The PDK used here is IHP SG13G2 with a modified .lib file: the timing, capacitance and power values were changed, while the .lef, .gds and wire RC files are unchanged. All results below are for the modified .lib, and differ from what the original PDK gives.

### src/rtl/spm_seq_ctrl.sv
// Operand/product sequencer around a serial/parallel multiplier array:
// holds a on the array, streams x LSB first, then collects the serial product.
module spm_seq_ctrl #(
    parameter int unsigned bits   = 32,
    parameter int unsigned WARMUP = 3
) (
    input  logic              clk,
    input  logic              rstn,
    input  logic              in_valid,
    output logic              in_ready,
    input  logic [bits-1:0]   in_a,
    input  logic [bits-1:0]   in_x,
    output logic              out_valid,
    input  logic              out_ready,
    output logic [2*bits-1:0] out_p,
    output logic [bits-1:0]   mul_a,
    output logic              mul_x,
    input  logic              mul_y
);

    localparam int unsigned PW     = 2 * bits;
    localparam int unsigned CW_RUN = $clog2(PW + 2);
    localparam int unsigned CW_WU  = (WARMUP > 1) ? $clog2(WARMUP) : 1;
    localparam int unsigned CW     = (CW_RUN > CW_WU) ? CW_RUN : CW_WU;

    typedef enum logic [1:0] {
        S_WARMUP,
        S_IDLE,
        S_RUN,
        S_DONE
    } state_t;

    state_t          state, state_nxt;
    logic [CW-1:0]   cnt, cnt_nxt;
    logic [bits-1:0] x_reg;
    logic [PW-1:0]   prod;
    logic            accept;

    always_ff @(posedge clk or negedge rstn) begin
        if (!rstn) begin
            state <= S_WARMUP;
            cnt   <= '0;
        end else begin
            state <= state_nxt;
            cnt   <= cnt_nxt;
        end
    end

    always_comb begin
        state_nxt = state;
        cnt_nxt   = cnt;
        in_ready  = 1'b0;
        accept    = 1'b0;
        unique case (state)
            S_WARMUP: begin
                cnt_nxt = cnt + 1'b1;
                if (cnt == CW'(WARMUP - 1)) begin
                    state_nxt = S_IDLE;
                    cnt_nxt   = '0;
                end
            end
            S_IDLE: begin
                in_ready = 1'b1;
                if (in_valid) begin
                    accept    = 1'b1;
                    state_nxt = S_RUN;
                    cnt_nxt   = '0;
                end
            end
            S_RUN: begin
                cnt_nxt = cnt + 1'b1;
                if (cnt == CW'(PW)) begin
                    state_nxt = S_DONE;
                    cnt_nxt   = '0;
                end
            end
            S_DONE: begin
                if (out_valid && out_ready)
                    state_nxt = S_IDLE;
            end
            default: state_nxt = S_WARMUP;
        endcase
    end

    // out_p/out_valid load one cycle after the last product bit lands in prod,
    // so DONE always spends its first cycle publishing the result.
    always_ff @(posedge clk or negedge rstn) begin
        if (!rstn) begin
            mul_a     <= '0;
            mul_x     <= 1'b0;
            x_reg     <= '0;
            prod      <= '0;
            out_p     <= '0;
            out_valid <= 1'b0;
        end else begin
            unique case (state)
                S_IDLE: begin
                    mul_x <= 1'b0;
                    if (accept) begin
                        mul_a <= in_a;
                        mul_x <= in_x[0];
                        x_reg <= in_x >> 1;
                    end
                end
                S_RUN: begin
                    mul_x <= x_reg[0];
                    x_reg <= x_reg >> 1;
                    if (cnt != '0)
                        prod <= {mul_y, prod[PW-1:1]};
                end
                S_DONE: begin
                    if (!out_valid) begin
                        out_valid <= 1'b1;
                        out_p     <= prod;
                    end else if (out_ready) begin
                        out_valid <= 1'b0;
                    end
                end
                default: begin
                    mul_x <= 1'b0;
                end
            endcase
        end
    end

endmodule

### config.mk
export PLATFORM = ihp-sg13g2
export DESIGN_NAME = spm_seq_ctrl
export DESIGN_NICKNAME = d
export VERILOG_FILES = /design/src/rtl/spm_seq_ctrl.sv
export SDC_FILE = /design/constraint.sdc
export NUM_CORES = 1
export LEC_CHECK = 0
export ABC_AREA = 1
export BUFFER_PORTS_ARGS = -buffer_cell sg13g2_buf_2
export CAP_MARGIN = 10
export CORE_ASPECT_RATIO = 1.75
export CORE_UTILIZATION = 59
export DETAILED_ROUTE_END_ITERATION = 6
export LIB_FILES = /design/modified/sg13g2_stdcell_typ_1p20V_25C.lib
export PLACE_DENSITY = 0.87
export SYNTH_ARGS = -nofsm -noshare
export SYNTH_HDL_FRONTEND = slang
export SYNTH_SLANG_ARGS = --single-unit
export TNS_END_PERCENT = 30
### constraint.sdc
create_clock -name clk -period 1.7 [get_ports clk]
set_input_delay 0.17 -clock clk [delete_from_list [all_inputs] [get_ports clk]]
set_output_delay 0.17 -clock clk [all_outputs]
set_load 0.03 [all_outputs]
### ihp-sg13g2_excerpts/config.mk
# Some lines of ihp-sg13g2/config.mk
# The design's config.mk overrides what is set with ?=.
export DONT_USE_CELLS += \
sg13g2_lgcp_1 \
sg13g2_sighold \
sg13g2_slgcp_1 \
sg13g2_dfrbp_2
export CORE_MARGIN ?= 17.5
export PLACE_DENSITY ?= 0.65
export MIN_ROUTING_LAYER    ?= Metal2
export MAX_ROUTING_LAYER    ?= Metal5
### ihp-sg13g2_excerpts/tech.lef
# Some lines of ihp-sg13g2/lef/sg13g2_tech.lef
LAYER Metal2
  TYPE ROUTING ;
  DIRECTION VERTICAL ;
  PITCH 0.48 ;
  WIDTH 0.20 ;
END Metal2
LAYER Metal3
  TYPE ROUTING ;
  DIRECTION HORIZONTAL ;
  PITCH 0.42 ;
  WIDTH 0.20 ;
END Metal3
LAYER Metal4
  TYPE ROUTING ;
  DIRECTION VERTICAL ;
  PITCH 0.48 ;
  WIDTH 0.20 ;
END Metal4
LAYER Metal5
  TYPE ROUTING ;
  DIRECTION HORIZONTAL ;
  PITCH 0.42 ;
  WIDTH 0.20 ;
END Metal5
# Some lines of ihp-sg13g2/lef/sg13g2_stdcell.lef
SITE CoreSite
  CLASS CORE ;
  SIZE 0.48 BY 3.78 ;
END CoreSite
### ihp-sg13g2_excerpts/setRC.tcl
# Some lines of ihp-sg13g2/setRC.tcl
# kohm/um and pF/um, for estimates until the routed wires are extracted.
set_layer_rc -layer Metal2 -resistance 2.53519E-03 -capacitance 1.69121E-04
set_layer_rc -layer Metal3 -resistance 1.54329E-03 -capacitance 1.82832E-04
set_layer_rc -layer Metal4 -resistance 6.31424E-04 -capacitance 1.66454E-04
set_layer_rc -layer Metal5 -resistance 6.84051E-04 -capacitance 8.57431E-05
set_wire_rc -signal -resistance 2.07259E-03 -capacitance 1.73072E-04
set_wire_rc -clock -resistance 2.48603E-03 -capacitance 1.44812E-04
### ihp-sg13g2_excerpts/modified/cells.lib
/* Modified .lib (not the original IHP SG13G2 values) */
/* An excerpt, not the whole library; the values are the modified ones that the flow read. It holds,
   for a selection of cell families, the type with the most total area after synthesis of the first
   run. Some cells of the worst setup path after synthesis of the first run are included. Some of
   that path's arcs have their delay table, with only the index points near the path's slews and
   loads. Where several tables fit an arc's edges, the slowest sets its delay; tables that set no
   delay on this path are left out. The other tables are samples, cut to their first index points.
   Other cells, attributes and tables are omitted. */
/* /design/modified/sg13g2_stdcell_typ_1p20V_25C.lib (modified) */
library (sg13g2_stdcell_typ_1p20V_25C) {
  delay_model : table_lookup;
  capacitive_load_unit (1,pf);
  leakage_power_unit : "1pW";
  time_unit : "1ns";
  voltage_unit : "1V";
  input_threshold_pct_fall : 50;
  input_threshold_pct_rise : 50;
  nom_voltage : 1.2;
  output_threshold_pct_fall : 50;
  output_threshold_pct_rise : 50;
  slew_lower_threshold_pct_fall : 20;
  slew_lower_threshold_pct_rise : 20;
  slew_upper_threshold_pct_fall : 80;
  slew_upper_threshold_pct_rise : 80;
  power_lut_template (POWER_7x7ds1) {
    variable_1 : input_transition_time;
    variable_2 : total_output_net_capacitance;
  }
  lu_table_template (TIMING_DELAY_7x7ds1) {
    variable_1 : input_net_transition;
    variable_2 : total_output_net_capacitance;
  }
  power_lut_template (passive_POWER_7x1ds1) {
    variable_1 : input_transition_time;
  }
  cell (sg13g2_a21oi_1) {
    area : 9.072;
    cell_leakage_power : 106.464;
    pin (Y) {
      direction : "output";
      function : "!((A1*A2)+B1)";
      timing () {
        related_pin : "A1";
        timing_sense : negative_unate;
        timing_type : combinational;
        cell_rise (TIMING_DELAY_7x7ds1) {
          index_1 ("0.0186, 0.0966, 0.174");
          index_2 ("0.001, 0.0234, 0.039");
          values ( \
            "0.0333062, 0.126879, 0.190803", \
            "0.0515799, 0.149925, 0.214149", \
            "0.061583, 0.169301, 0.234343" \
          );
        }
      }
      internal_power () {
        related_pin : "B1";
        rise_power (POWER_7x7ds1) {
          index_1 ("0.0186, 0.0966");
          index_2 ("0.001, 0.0234, 0.039");
          values ( \
            "0.00143311, 0.00171904, 0.00169266", \
            "0.00139512, 0.00156001, 0.0015907" \
          );
        }
      }
    }
    pin (A1) {
      direction : "input";
      capacitance : 0.0036167;
    }
    pin (A2) {
      direction : "input";
      capacitance : 0.00365939;
    }
    pin (B1) {
      direction : "input";
      capacitance : 0.00345395;
    }
  }
  cell (sg13g2_and2_1) {
    area : 9.072;
    cell_leakage_power : 72.9333;
    pin (X) {
      direction : "output";
      function : "(A*B)";
      timing () {
        related_pin : "A";
        timing_sense : positive_unate;
        timing_type : combinational;
        cell_rise (TIMING_DELAY_7x7ds1) {
          index_1 ("0.0186, 0.0966, 0.174");
          index_2 ("0.001, 0.0234");
          values ( \
            "0.051712, 0.105364", \
            "0.07682, 0.131231", \
            "0.0932966, 0.148352" \
          );
        }
      }
    }
    pin (A) {
      direction : "input";
      capacitance : 0.00264426;
    }
    pin (B) {
      direction : "input";
      capacitance : 0.00263756;
    }
  }
  cell (sg13g2_buf_4) {
    area : 14.5152;
    pin (X) {
      direction : "output";
      function : "A";
      timing () {
        related_pin : "A";
        timing_sense : positive_unate;
        timing_type : combinational;
        cell_rise (TIMING_DELAY_7x7ds1) {
          index_1 ("0.0186, 0.0966");
          index_2 ("0.001, 0.0936");
          values ( \
            "0.047478, 0.0981362", \
            "0.0754165, 0.126867" \
          );
        }
      }
    }
    pin (A) {
      direction : "input";
      capacitance : 0.00377619;
    }
  }
  cell (sg13g2_buf_8) {
    area : 23.5872;
    cell_leakage_power : 332.491;
    pin (X) {
      direction : "output";
      function : "A";
    }
    pin (A) {
      direction : "input";
      capacitance : 0.0087371;
    }
  }
  cell (sg13g2_dfrbpq_1) {
    area : 48.9888;
    cell_leakage_power : 367.572;
    pin (Q) {
      direction : "output";
      function : "IQ";
      timing () {
        related_pin : "CLK";
        timing_sense : non_unate;
        timing_type : rising_edge;
        cell_rise (TIMING_DELAY_7x7ds1) {
          index_1 ("0.0186, 0.0966");
          index_2 ("0.001, 0.0234, 0.039");
          values ( \
            "0.131302, 0.186107, 0.222492", \
            "0.162862, 0.21815, 0.254633" \
          );
        }
      }
    }
    pin (CLK) {
      direction : "input";
      capacitance : 0.00304665;
      internal_power () {
        rise_power (passive_POWER_7x1ds1) {
          index_1 ("0.0186, 0.0966, 0.174");
          values ( \
            "0.00994212, 0.00959445, 0.00961821" \
          );
        }
      }
    }
    pin (D) {
      direction : "input";
      capacitance : 0.00156158;
    }
    pin (RESET_B) {
      direction : "input";
      capacitance : 0.00559533;
    }
    ff (IQ,IQN) {
      clear : "RESET_B'";
      clocked_on : "CLK";
      next_state : "D";
    }
  }
  cell (sg13g2_inv_1) {
    area : 5.4432;
    cell_leakage_power : 41.5821;
    pin (Y) {
      direction : "output";
      function : "!(A)";
    }
    pin (A) {
      direction : "input";
      capacitance : 0.00301082;
    }
  }
  cell (sg13g2_inv_2) {
    area : 7.2576;
    pin (Y) {
      direction : "output";
      function : "!(A)";
      timing () {
        related_pin : "A";
        timing_sense : negative_unate;
        timing_type : combinational;
        cell_fall (TIMING_DELAY_7x7ds1) {
          index_1 ("0.174, 0.3294");
          index_2 ("0.001, 0.0468");
          values ( \
            "0.0356586, 0.125488", \
            "0.0447642, 0.167557" \
          );
        }
      }
    }
    pin (A) {
      direction : "input";
      capacitance : 0.00595862;
    }
  }
  cell (sg13g2_inv_8) {
    area : 18.144;
    pin (Y) {
      direction : "output";
      function : "!(A)";
      timing () {
        related_pin : "A";
        timing_sense : negative_unate;
        timing_type : combinational;
        cell_fall (TIMING_DELAY_7x7ds1) {
          index_1 ("0.0966, 0.174");
          index_2 ("0.001, 0.1872");
          values ( \
            "0.0258004, 0.0978454", \
            "0.0321374, 0.126021" \
          );
        }
      }
    }
    pin (A) {
      direction : "input";
      capacitance : 0.0235732;
    }
  }
  cell (sg13g2_mux2_1) {
    area : 18.144;
    cell_leakage_power : 194.608;
    pin (X) {
      direction : "output";
      function : "(!S*A0)+(S*A1)";
      timing () {
        related_pin : "S";
        timing_sense : negative_unate;
        timing_type : combinational;
        when : "(A0 * !A1)";
        cell_fall (TIMING_DELAY_7x7ds1) {
          index_1 ("0.0186, 0.0966, 0.174");
          index_2 ("0.001, 0.0234");
          values ( \
            "0.0817781, 0.120764", \
            "0.101475, 0.140418", \
            "0.114027, 0.1529" \
          );
        }
      }
    }
    pin (A0) {
      direction : "input";
      capacitance : 0.00316983;
    }
    pin (A1) {
      direction : "input";
      capacitance : 0.00328846;
    }
    pin (S) {
      direction : "input";
      capacitance : 0.00575735;
    }
  }
  cell (sg13g2_nand2_1) {
    area : 7.2576;
    cell_leakage_power : 53.6221;
    pin (Y) {
      direction : "output";
      function : "!(A*B)";
      timing () {
        related_pin : "A";
        timing_sense : negative_unate;
        timing_type : combinational;
        cell_rise (TIMING_DELAY_7x7ds1) {
          index_1 ("0.0186, 0.0966, 0.174");
          index_2 ("0.001, 0.0234, 0.039");
          values ( \
            "0.0231724, 0.0885975, 0.132698", \
            "0.0445797, 0.132103, 0.177777", \
            "0.0552629, 0.166574, 0.217703" \
          );
        }
      }
    }
    pin (A) {
      direction : "input";
      capacitance : 0.00320338;
    }
    pin (B) {
      direction : "input";
      capacitance : 0.00330571;
    }
  }
  cell (sg13g2_nor2_1) {
    area : 7.2576;
    cell_leakage_power : 46.4372;
    pin (Y) {
      direction : "output";
      function : "!(A+B)";
      internal_power () {
        related_pin : "B";
        rise_power (POWER_7x7ds1) {
          index_1 ("0.0186, 0.0966");
          index_2 ("0.001, 0.0234, 0.039");
          values ( \
            "0.00173909, 0.00206437, 0.00206633", \
            "0.00167415, 0.00186717, 0.00189482" \
          );
        }
      }
    }
    pin (A) {
      direction : "input";
      capacitance : 0.00291905;
    }
    pin (B) {
      direction : "input";
      capacitance : 0.0028023;
    }
  }
  cell (sg13g2_nor2_2) {
    area : 10.8864;
    pin (Y) {
      direction : "output";
      function : "!(A+B)";
      timing () {
        related_pin : "B";
        timing_sense : negative_unate;
        timing_type : combinational;
        cell_rise (TIMING_DELAY_7x7ds1) {
          index_1 ("0.0186, 0.0966");
          index_2 ("0.001, 0.0234, 0.039, 0.0648");
          values ( \
            "0.0301291, 0.0963377, 0.140626, 0.213168", \
            "0.0500374, 0.129245, 0.174527, 0.247578" \
          );
        }
      }
    }
    pin (A) {
      direction : "input";
      capacitance : 0.00557119;
    }
    pin (B) {
      direction : "input";
      capacitance : 0.00538015;
    }
  }
  cell (sg13g2_o21ai_1) {
    area : 9.072;
    cell_leakage_power : 92.4472;
    pin (Y) {
      direction : "output";
      function : "!((A1+A2)*B1)";
      timing () {
        related_pin : "A1";
        timing_sense : negative_unate;
        timing_type : combinational;
        cell_rise (TIMING_DELAY_7x7ds1) {
          index_1 ("0.0186, 0.0966");
          index_2 ("0.001, 0.0234");
          values ( \
            "0.0735256, 0.24599", \
            "0.104883, 0.281635" \
          );
        }
      }
    }
    pin (A1) {
      direction : "input";
      capacitance : 0.00387728;
    }
    pin (A2) {
      direction : "input";
      capacitance : 0.00384169;
    }
    pin (B1) {
      direction : "input";
      capacitance : 0.00369107;
    }
  }
  cell (sg13g2_or2_1) {
    area : 9.072;
    cell_leakage_power : 49.4048;
    pin (X) {
      direction : "output";
      function : "(A+B)";
      timing () {
        related_pin : "A";
        timing_sense : positive_unate;
        timing_type : combinational;
        cell_rise (TIMING_DELAY_7x7ds1) {
          index_1 ("0.0186, 0.0966");
          index_2 ("0.001, 0.0234, 0.039");
          values ( \
            "0.037202, 0.0807451, 0.109411", \
            "0.0617301, 0.105618, 0.134319" \
          );
        }
      }
    }
    pin (A) {
      direction : "input";
      capacitance : 0.00330813;
    }
    pin (B) {
      direction : "input";
      capacitance : 0.00307814;
    }
  }
  cell (sg13g2_xnor2_1) {
    area : 14.5152;
    cell_leakage_power : 146.075;
    pin (Y) {
      direction : "output";
      function : "!(A^B)";
      timing () {
        related_pin : "A";
        timing_sense : non_unate;
        timing_type : combinational;
        cell_rise (TIMING_DELAY_7x7ds1) {
          index_1 ("0.0186, 0.0966");
          index_2 ("0.001, 0.0234");
          values ( \
            "0.041341, 0.141675", \
            "0.0622727, 0.166123" \
          );
        }
      }
    }
    pin (A) {
      direction : "input";
      capacitance : 0.00657749;
    }
    pin (B) {
      direction : "input";
      capacitance : 0.00595332;
    }
  }
}
The following results are with the modified .lib, not the original.
# --- Use of the excerpt's cells after synthesis of the first run ---
synth_cell_usage:
  columns: ["lib_cell", "n", "total_area_um2"]
  rows:
  - ["dfrbpq_1", 202, 9895.7]
  - ["a21oi_1", 201, 1823.5]
  - ["nor2_1", 166, 1204.8]
  - ["mux2_1", 33, 598.8]
  - ["buf_8", 17, 401.0]
  - ["inv_1", 73, 397.4]
  - ["buf_4", 11, 159.7]
  - ["nand2_1", 9, 65.3]
  - ["nor2_2", 6, 65.3]
  - ["and2_1", 4, 36.3]
  - ["inv_2", 4, 29.0]
  - ["xnor2_1", 2, 29.0]
  - ["inv_8", 1, 18.1]
  - ["o21ai_1", 2, 18.1]
  - ["or2_1", 2, 18.1]
  - ["other types (12)", 63, 598.7]
  - ["all cells", 796, 15358.8]

# --- Cell delays on the worst setup path before layout of the first run ---
# OpenSTA, ideal clock, no wires.
synth_launch:
  kind: "register to register"
  launch_clock_arrival_ns: 0.0000
synth_path_arcs:
  columns: ["lib_cell", "pins", "edge_in_out", "input_slew_ns", "fanout", "output_load_pF", "arc_delay_ns"]
  rows:
  - ["dfrbpq_1", "CLK to Q", "rise to rise", 0.0000, 3, 0.0311, 0.1964]
  - ["inv_8", "A to Y", "rise to fall", 0.1124, 8, 0.0298, 0.0390]
  - ["nor2_2", "B to Y", "fall to rise", 0.0271, 3, 0.0424, 0.1538]
  - ["inv_2", "A to Y", "rise to fall", 0.1848, 2, 0.0113, 0.0571]
  - ["nor2_2", "B to Y", "fall to rise", 0.0415, 1, 0.0039, 0.0452]
  - ["buf_4", "A to X", "rise to rise", 0.0375, 9, 0.0489, 0.0806]
  - ["buf_4", "A to X", "rise to rise", 0.0436, 10, 0.0552, 0.0862]
  - ["mux2_1", "S to X", "rise to fall", 0.0476, 1, 0.0016, 0.0901]
synth_capture:
  t_arrival_ns: 0.7483
  t_required_ns: 1.6013
  path_slack_ns: 0.8530

The following results are with the modified .lib, not the original.
==> results of run 1 <==
==> worst max-delay path: cells and delay by family (launching register included) <==
family / cells / cell delay [ns]
simple gates: 3 / 0.38
flops: 1 / 0.22
compound gates: 1 / 0.05
buf+inv: 5 / 0.46
==> cell usage after synthesis (all sizes together) <==
cell type  instances
or2                3
nand2             13
and2               4
buf               46
o21ai              2
dfrbpq           202
inv               79
nor2b             29
xnor2              2
mux2              33
nor2             172
nor3               4
a21oi            202
nand3              2
a22oi              2
a21o               1
==> final timing paths <==
check,from,slack [ns],endpoint,cells past startpoint
max,state[0],0.49,out_p[63],9
min,in_a[26],0.11,mul_a[26],2
max reg2reg,state[0],0.49,out_p[63],9
min reg2reg,mul_a[23],0.23,mul_a[23],1
max in group asynchronous,rstn,1.01,prod[30],4
min in group asynchronous,rstn,0.18,prod[63],1
==> per-layer routing <==
metal / vias to the layer above / share of wire, % / GRT usage [%]
Metal4: 0 / 2.3 / 0
Metal5: - / 0 / 0
Metal1: 3277 / - / -
Metal3: 129 / 41 / 14.0
Metal2: 2930 / 57 / 26.4
==> logic make-up after synthesis <==
logic type	count (synthesis)	share of synthesized area [%]
flops	202	64.4
simple gates	227	11.6
mux	33	3.90
buf+inv	125	7.61
xor+xnor	2	0.189
compound gates	207	12.3
==> power by group <==
part           internal [mW]  total [mW]  switching (mW)
clock                   1.45        2.85            1.40
sequential              5.84        5.87          0.0313
combinational         0.0588       0.231           0.172
total                   7.36        8.96            1.60
==> stage by stage <==
stage | util (%) | area [um2] | worst slack (ns)
after floorplan | - | 15400 | 0.853
after global placement | 65.8 | 16900 | 0.596
after detailed placement | 65.8 | 16900 | 0.555
after CTS | 71.4 | 18400 | 0.495
after global routing | 71.4 | 18400 | 0.377
final | 71.4 | 18400 | 0.493
==> layout make-up <==
type | count | area share, %
clock buffer | 34 | 7.81
inverter | 79 | 2.48
multi-input combinational | 469 | 23.4
sequential | 202 | 53.9
timing repair buffer | 271 | 12.4
==> impl_metrics.tcl, run 1 <==
set metrics [dict create \
    synthDistinctLibCells 27 \
    seq_area_frac_synth_pct 64.4 \
    overflow 0 \
    multi_input_area_mm2 0.00429 \
    worst-setup-path-type "register to register" \
    gp_congestion 0.513 \
    wl_metal4_um 655 \
    drive_gt1_share_pct 21.2 \
    final_cell_mix "dfrbpq_1 (202), a21oi_1 (201), buf_2 (170)" \
    vias 6336 \
    synth_top_area_share_pct 64.4 \
    postCtsSetupBuffers 0 \
    io_pins 168 \
    drc 0 \
    tritoncts "done" \
    clk_pin_slew_ns 0.02 \
    viasPerCell 6.01 \
    taps 0 \
    grt_usage_pct 9.80 \
    end_kind "register" \
    arrival_ns 1.29 \
    dieWidth_um 157 \
    setup_tns_ns 0 \
    reg_top3 "out_p (64), prod (64), mul_a (32)" \
    syn_nets 865 \
    start_util_pct 59.7 \
    start_kind "register" \
    peakVddDrop_mv 11.0 \
    dp.cells 1021 \
    first_pass_iters 4 \
    yosysTopAreaCell "dfrbpq_1" \
    h-tree-depth 2 \
    drtIter0Drc 304 \
    seqCellArea_mm2 0.00990 \
    stdcell_count 1055 \
    cts_sinks 202 \
    power_mw 8.96 \
    wl_metal2_um 16100 \
    place_hpwl_um 21300 \
    routed-wl-metal3_um 11600 \
    core_area_mm2 0.0257 \
    area_delta_synth_final_pct 19.5 \
    status "complete, no violations" \
    fill_cells 1050 \
    antenna_found_initial 0 \
    worst_hold_slack_ns 0.110 \
    final_common_cell "dfrbpq_1" \
    ctsHoldBuffers 0 \
    setup_viol 0 \
    clock_latency_ns 0.19 \
    ant_nets 0 \
    postSynthCellCount 796 \
    power.density_mw_per_mm2 488 \
    max_stage_delay_ns 0.22 \
    crit_slowest_cell "dfrbpq_1" \
    required_ns 1.78 \
    fmax_mhz 829 \
    portBuffers 167 \
    cap_violations 0 \
    relSlewSlack_pct 89.6 \
    p_leak_nw 336 \
    ys.warnings.count 1 \
    cts_buffer_depth 3 \
    fin_crit_sh_pct 71.0 \
    grt_max_degree 9 \
    path_max_fanout 8 \
    finClkSkew_ns 0.00406 \
    synthTopCellsByArea "dfrbpq_1 (64%), a21oi_1 (12%), nor2_1 (7.8%)" \
    hp-class "input port to register" \
    wl_per_cell_um 27.0 \
    rsz0062_at_grt "false" \
    hold_violations 0 \
    slew_violations 0 \
    fp.dieH_um 248 \
    drv_fanout 0 \
    grt_pass1_wl_um 44900 \
    die-area_mm2 0.0390 \
    final_nets 1123 \
    cts_buffers 31 \
    syn_avg_cell_area_um2 19.3 \
    antenna_cells 0 \
    ys_ff_latch 202 \
    grt_pass1_vias 6498 \
    rows 56 \
    crit_chain "inv_8 > nor2_1 > inv_2 > nor2_2 > buf_2 > buf_1 > buf_1 > nor2_1 > a21oi_1" \
    syn-cell-area_mm2 0.0154 \
    postCtsResizedCells 0 \
    wirelength_um 28400 \
    fin_crit_ns 1.21 \
    worstMarginPinSlew_ns 0.262 \
    root_buffer "buf_8" \
]
No activity file was read; power rests on OpenSTA's default activity.
==> run 2: changes to the inputs <==
CORE_UTILIZATION = 55   (was 59)
PLACE_DENSITY = 0.82   (was 0.87)
clock period = 1.2 ns   (was 1.7 ns; I/O delays follow)
The following results are with the modified .lib, not the original.
==> run 2 against run 1 <==
Against the previous run: combinational power rose by 42%; clock skew rose by 0.00094 ns; clock-buffer cell count did not move; worst setup slack got worse by 0.32 ns; global-route usage fell by 0.99 points; sequential power rose by 42%; critical path type unchanged; largest power group unchanged.
==> impl_metrics.tcl, run 2 (same netlist as run 1, synthesis figures left out) <==
set metrics [dict create \
    postCtsResizedCells 0 \
    r2r_start "state[0]" \
    ctsHoldBuffers 0 \
    power.switching_mw 2.24 \
    worstMarginPinSlew_ns 0.194 \
    worst_hold_slack_ns 0.0595 \
    peakVddDrop_mv 10.1 \
    reg_top3 "out_p (64), prod (64), mul_a (32)" \
    slew_violations 0 \
    place_hpwl_um 21200 \
    setup_viol 0 \
    vias 6163 \
    fin_crit_ns 1.02 \
    grt_pass1_wl_um 42700 \
    dieWidth_um 161 \
    fin_crit_sh_pct 85.3 \
    drv_fanout 0 \
    crit_end "out_p[33]" \
    cts_buffer_depth 3 \
    root_buffer "buf_8" \
    grt_pass1_vias 6287 \
    start_util_pct 55.7 \
    final_nets 1140 \
    top_layer_used "Metal4" \
    die-area_mm2 0.0413 \
    antenna_cells 0 \
    cts_buffers 31 \
    antenna_found_initial 0 \
    viasPerCell 5.75 \
    cap_violations 0 \
    final_cell_mix "dfrbpq_1 (202), a21oi_1 (201), buf_2 (181)" \
    drc 0 \
    overflow 0 \
    portBuffers 167 \
    p_comb_share_pct 2.6 \
    grt_usage_pct 8.80 \
    reg2regPathDepth 8 \
    tritoncts "done" \
    worst-setup-path-type "register to register" \
    clk_pin_slew_ns 0.02 \
    grt_max_degree 9 \
    internal_power_mw 10.4 \
    swShare_pct 17.7 \
    seqPwrFrac_pct 65.7 \
    wl_per_cell_um 25.3 \
    taps 0 \
    relSlewSlack_pct 92.2 \
    rows 58 \
    r2r_slack_ns 0.18 \
    hp-class "input port to register" \
    wirelength_um 27200 \
    end_kind "register" \
    finClkSkew_ns 0.00500 \
    routed-wl-metal3_um 11300 \
    area_delta_synth_final_pct 20.7 \
    fp.dieH_um 256 \
    postCtsSetupBuffers 0 \
    start_kind "register" \
    core_area_mm2 0.0276 \
    power.density_mw_per_mm2 683 \
    gp_congestion 0.526 \
    wl_metal2_um 15400 \
    path_max_fanout 8 \
    clock_latency_ns 0.19 \
    final_common_cell "dfrbpq_1" \
    arrival_ns 1.10 \
    required_ns 1.28 \
    setup_tns_ns 0 \
    io_pins 168 \
    ant_nets 0 \
    hold_violations 0 \
    status "complete, no violations" \
    h-tree-depth 2 \
    cp-startpoint "state[0]" \
    drive_gt1_share_pct 22.2 \
    drtIter0Drc 273 \
    clkPwrFrac_pct 31.7 \
    first_pass_iters 4 \
    fmax_mhz 977 \
    p_leak_nw 387 \
    rsz0062_at_grt "false" \
    r2r-end "out_p[33]" \
    wl_metal4_um 529 \
    cts_sinks 202 \
]
## run 2: worst min-delay path by stage
stage	from	to	slack [ns]	cells after the start
global placement	mul_a[28]	mul_a[28]	0.23	1
global route	in_a[13]	mul_a[13]	0.04	2
detailed placement	mul_a[25]	mul_a[25]	0.23	1
CTS	in_a[14]	mul_a[14]	0.04	2
floorplan	rstn	cnt[0]	0.20	0
finish	in_a[22]	mul_a[22]	0.06	2
## run 2: worst max-delay path, cell delays in order (launching register included)
cell	delay (ns)
dfrbpq_1	0.22
inv_8	0.05
nor2_1	0.10
inv_2	0.06
nor2_2	0.15
buf_2	0.10
buf_1	0.11
nor2_1	0.08
a21oi_1	0.06
## run 2: cell type report
cell class	instances	area [um2]
Sequential cell	202	9900
Timing Repair Buffer	288	2460
Inverter	79	455
Clock buffer	34	1430
Multi-Input combinational cell	469	4290
Fill cell	1230	9030
## run 2: through the flow
step	area [um2]	total power, mW	std cells	utilization (%)	setup WS [ns]
after floorplan	15400	8.46	796	-	0.353
after global placement	17100	8.68	1038	62.0	0.240
after detailed placement	17100	8.69	1038	62.0	0.197
after CTS	18500	12.7	1072	67.2	0.178
after global routing	18500	13.0	1072	67.2	0.0942
final	18500	12.7	1072	67.2	0.176
## run 2: power by group through the flow
stage                     Combinational, mW  Sequential [mW]  Clock [mW]
after global routing                  0.363             8.33        4.32
after CTS                             0.332             8.32        4.07
final                                 0.327             8.32        4.02
after global placement                0.320             8.36           0
after floorplan                      0.0589             8.41           0
after detailed placement              0.329             8.36           0
## run 2: per-layer routing
metal	global-route usage [%]	vias up
Metal5	0	-
Metal4	0.0546	0
Metal3	12.7	91
Metal2	23.7	2750
Metal1	-	3322
==> run 3: changes to the inputs <==
CORE_UTILIZATION = 56   (was 55)
CTS_BUF_LIST = sg13g2_buf_4 sg13g2_buf_8   (was default)
PLACE_DENSITY = 0.83   (was 0.82)
The following results are with the modified .lib, not the original.
==> run 3 against run 2 <==
Against the previous run: worst setup slack improved by 0.018 ns; register-to-register slack better by 0.02 ns; combinational power is 1% lower; critical endpoint is now prod[27].
==> impl_metrics.tcl, run 3 (same netlist as run 1, synthesis figures left out) <==
set metrics [dict create \
    crit_end "prod[27]" \
    wl_metal2_um 15000 \
    cts_buffer_depth 3 \
    drv_fanout 0 \
    grt_usage_pct 8.64 \
    power.switching_mw 1.96 \
    cts_sinks 202 \
    worst-setup-path-type "register to register" \
    start_util_pct 57.1 \
    tritoncts "done" \
    final_common_cell "dfrbpq_1" \
    die-area_mm2 0.0407 \
    taps 0 \
    crit_top_cell "buf_1" \
    ctsHoldBuffers 0 \
    clk_pin_slew_ns 0.02 \
    worstMarginPinSlew_ns 0.205 \
    cp-startpoint "state[1]" \
    hp-class "input port to register" \
    required_ns 1.27 \
    internal_power_mw 9.46 \
    fmax_mhz 994 \
    wl_metal4_um 300 \
    relSlewSlack_pct 91.8 \
    root_buffer "buf_8" \
    drive_gt1_share_pct 22.3 \
    crit_chain "nand2_2 > a21oi_2 > buf_2 > buf_1 > buf_1 > nor2_1 > a21oi_1" \
    drc 0 \
    dpl_cell_area_mm2 0.0171 \
    fp.dieH_um 254 \
    postCtsSetupBuffers 0 \
    setup_tns_ns 0 \
    area_delta_synth_final_pct 16.5 \
    r2r_start "state[1]" \
    end_kind "register" \
    path_max_fanout 8 \
    io_pins 168 \
    peakVddDrop_mv 7.45 \
    arrival_ns 1.07 \
    viasPerCell 5.72 \
    wl_per_cell_um 24.7 \
    postCtsResizedCells 0 \
    final_cell_mix "dfrbpq_1 (202), a21oi_1 (201), buf_2 (181)" \
    crit_slowest_cell "dfrbpq_1" \
    p_comb_share_pct 2.8 \
    fill_cells 1239 \
    power.density_mw_per_mm2 639 \
    start_kind "register" \
    clock_latency_ns 0.17 \
    grt_pass1_wl_um 41900 \
    grt_pass1_vias 6323 \
    rsz0062_at_grt "false" \
    rows 57 \
    final_nets 1137 \
    clkPwrFrac_pct 24.5 \
    fin_crit_sh_pct 83.8 \
    multi_input_area_mm2 0.00429 \
    cts_buffers 31 \
    fin_crit_ns 1.01 \
    setup_viol 0 \
    swShare_pct 17.2 \
    status "complete, no violations" \
    wirelength_um 26400 \
    reg2regPathDepth 7 \
    vias 6111 \
    routed-wl-metal3_um 11000 \
    r2r-end "prod[27]" \
    cap_violations 0 \
    gp_congestion 0.538 \
    post-route-util_pct 66.5 \
    p_leak_nw 373 \
    antenna_cells 0 \
    max_stage_delay_ns 0.21 \
    grt_max_degree 9 \
    first_pass_iters 4 \
    antenna_found_initial 0 \
    r2r_slack_ns 0.19 \
    power_mw 11.4 \
    place_hpwl_um 20800 \
    seqCellArea_mm2 0.00990 \
    finClkSkew_ns 0.00525 \
    h-tree-depth 2 \
    core_area_mm2 0.0269 \
    slew_violations 0 \
    worst_hold_slack_ns 0.0764 \
    portBuffers 167 \
    overflow 0 \
    drtIter0Drc 275 \
    reg_top3 "out_p (64), prod (64), mul_a (32)" \
    dieWidth_um 160 \
    design_area_mm2 0.0179 \
    seqPwrFrac_pct 72.7 \
    ant_nets 0 \
    hold_violations 0 \
]
-- run 3: cell count changes in the layout (fill, tap and decap cells not counted) --
cell,delta
inv_8,+1
buf_16,-29
buf_1,-3
buf_8,+29
buf_4,-1
-- run 3: power groups by stage --
stage	Sequential (mW)	Clock, mW	Combinational (mW)
finish	8.31	2.79	0.323
global route	8.32	3.04	0.357
CTS	8.31	2.83	0.328
detailed placement	8.36	0	0.325
global placement	8.36	0	0.316
floorplan	8.41	0	0.0589
-- run 3: critical path, delay by kind of cell, from the launching register on --
kind / cells / cell delay, ns
DFF: 1 / 0.21
buffers and inverters: 3 / 0.29
and+or+nand+nor: 2 / 0.24
AOI/OAI and AO/OA: 2 / 0.16
-- run 3: worst min path at each step --
stage | startpoint | slack [ns] | depth (start not counted) | endpoint
floorplan | rstn | 0.20 | 0 | cnt[0]
CTS | in_a[30] | 0.06 | 2 | mul_a[30]
global placement | mul_a[3] | 0.23 | 1 | mul_a[3]
global route | in_a[26] | 0.05 | 2 | mul_a[26]
detailed placement | mul_a[4] | 0.23 | 1 | mul_a[4]
finish | in_a[15] | 0.08 | 2 | mul_a[15]
-- run 3: cell type report --
cell class / instances / share of cell area (%)
clock inverter: 1 / 0.101
clock buffer: 33 / 4.35
inverter: 79 / 2.55
multi-input combinational: 469 / 24.0
sequential: 202 / 55.3
timing repair buffer: 285 / 13.7
-- run 3: per-layer routing --
| metal | vias up | global-route usage (%) | share of wire (%) |
|---|---|---|---|
| Metal3 | 56 | 12.5 | 42 |
| Metal2 | 2764 | 23.3 | 57 |
| Metal4 | 0 | 0 | 1.1 |
| Metal5 | - | 0 | 0 |
| Metal1 | 3291 | - | - |
-- run 3: stage by stage --
stage | setup slack (ns) | instances
2_1_floorplan | 0.353 | 796
4_1_cts | 0.210 | 1069
5_1_grt | 0.116 | 1069
6_report | 0.194 | 1069
3_3_place_gp | 0.275 | 1035
3_5_place_dp | 0.228 | 1035
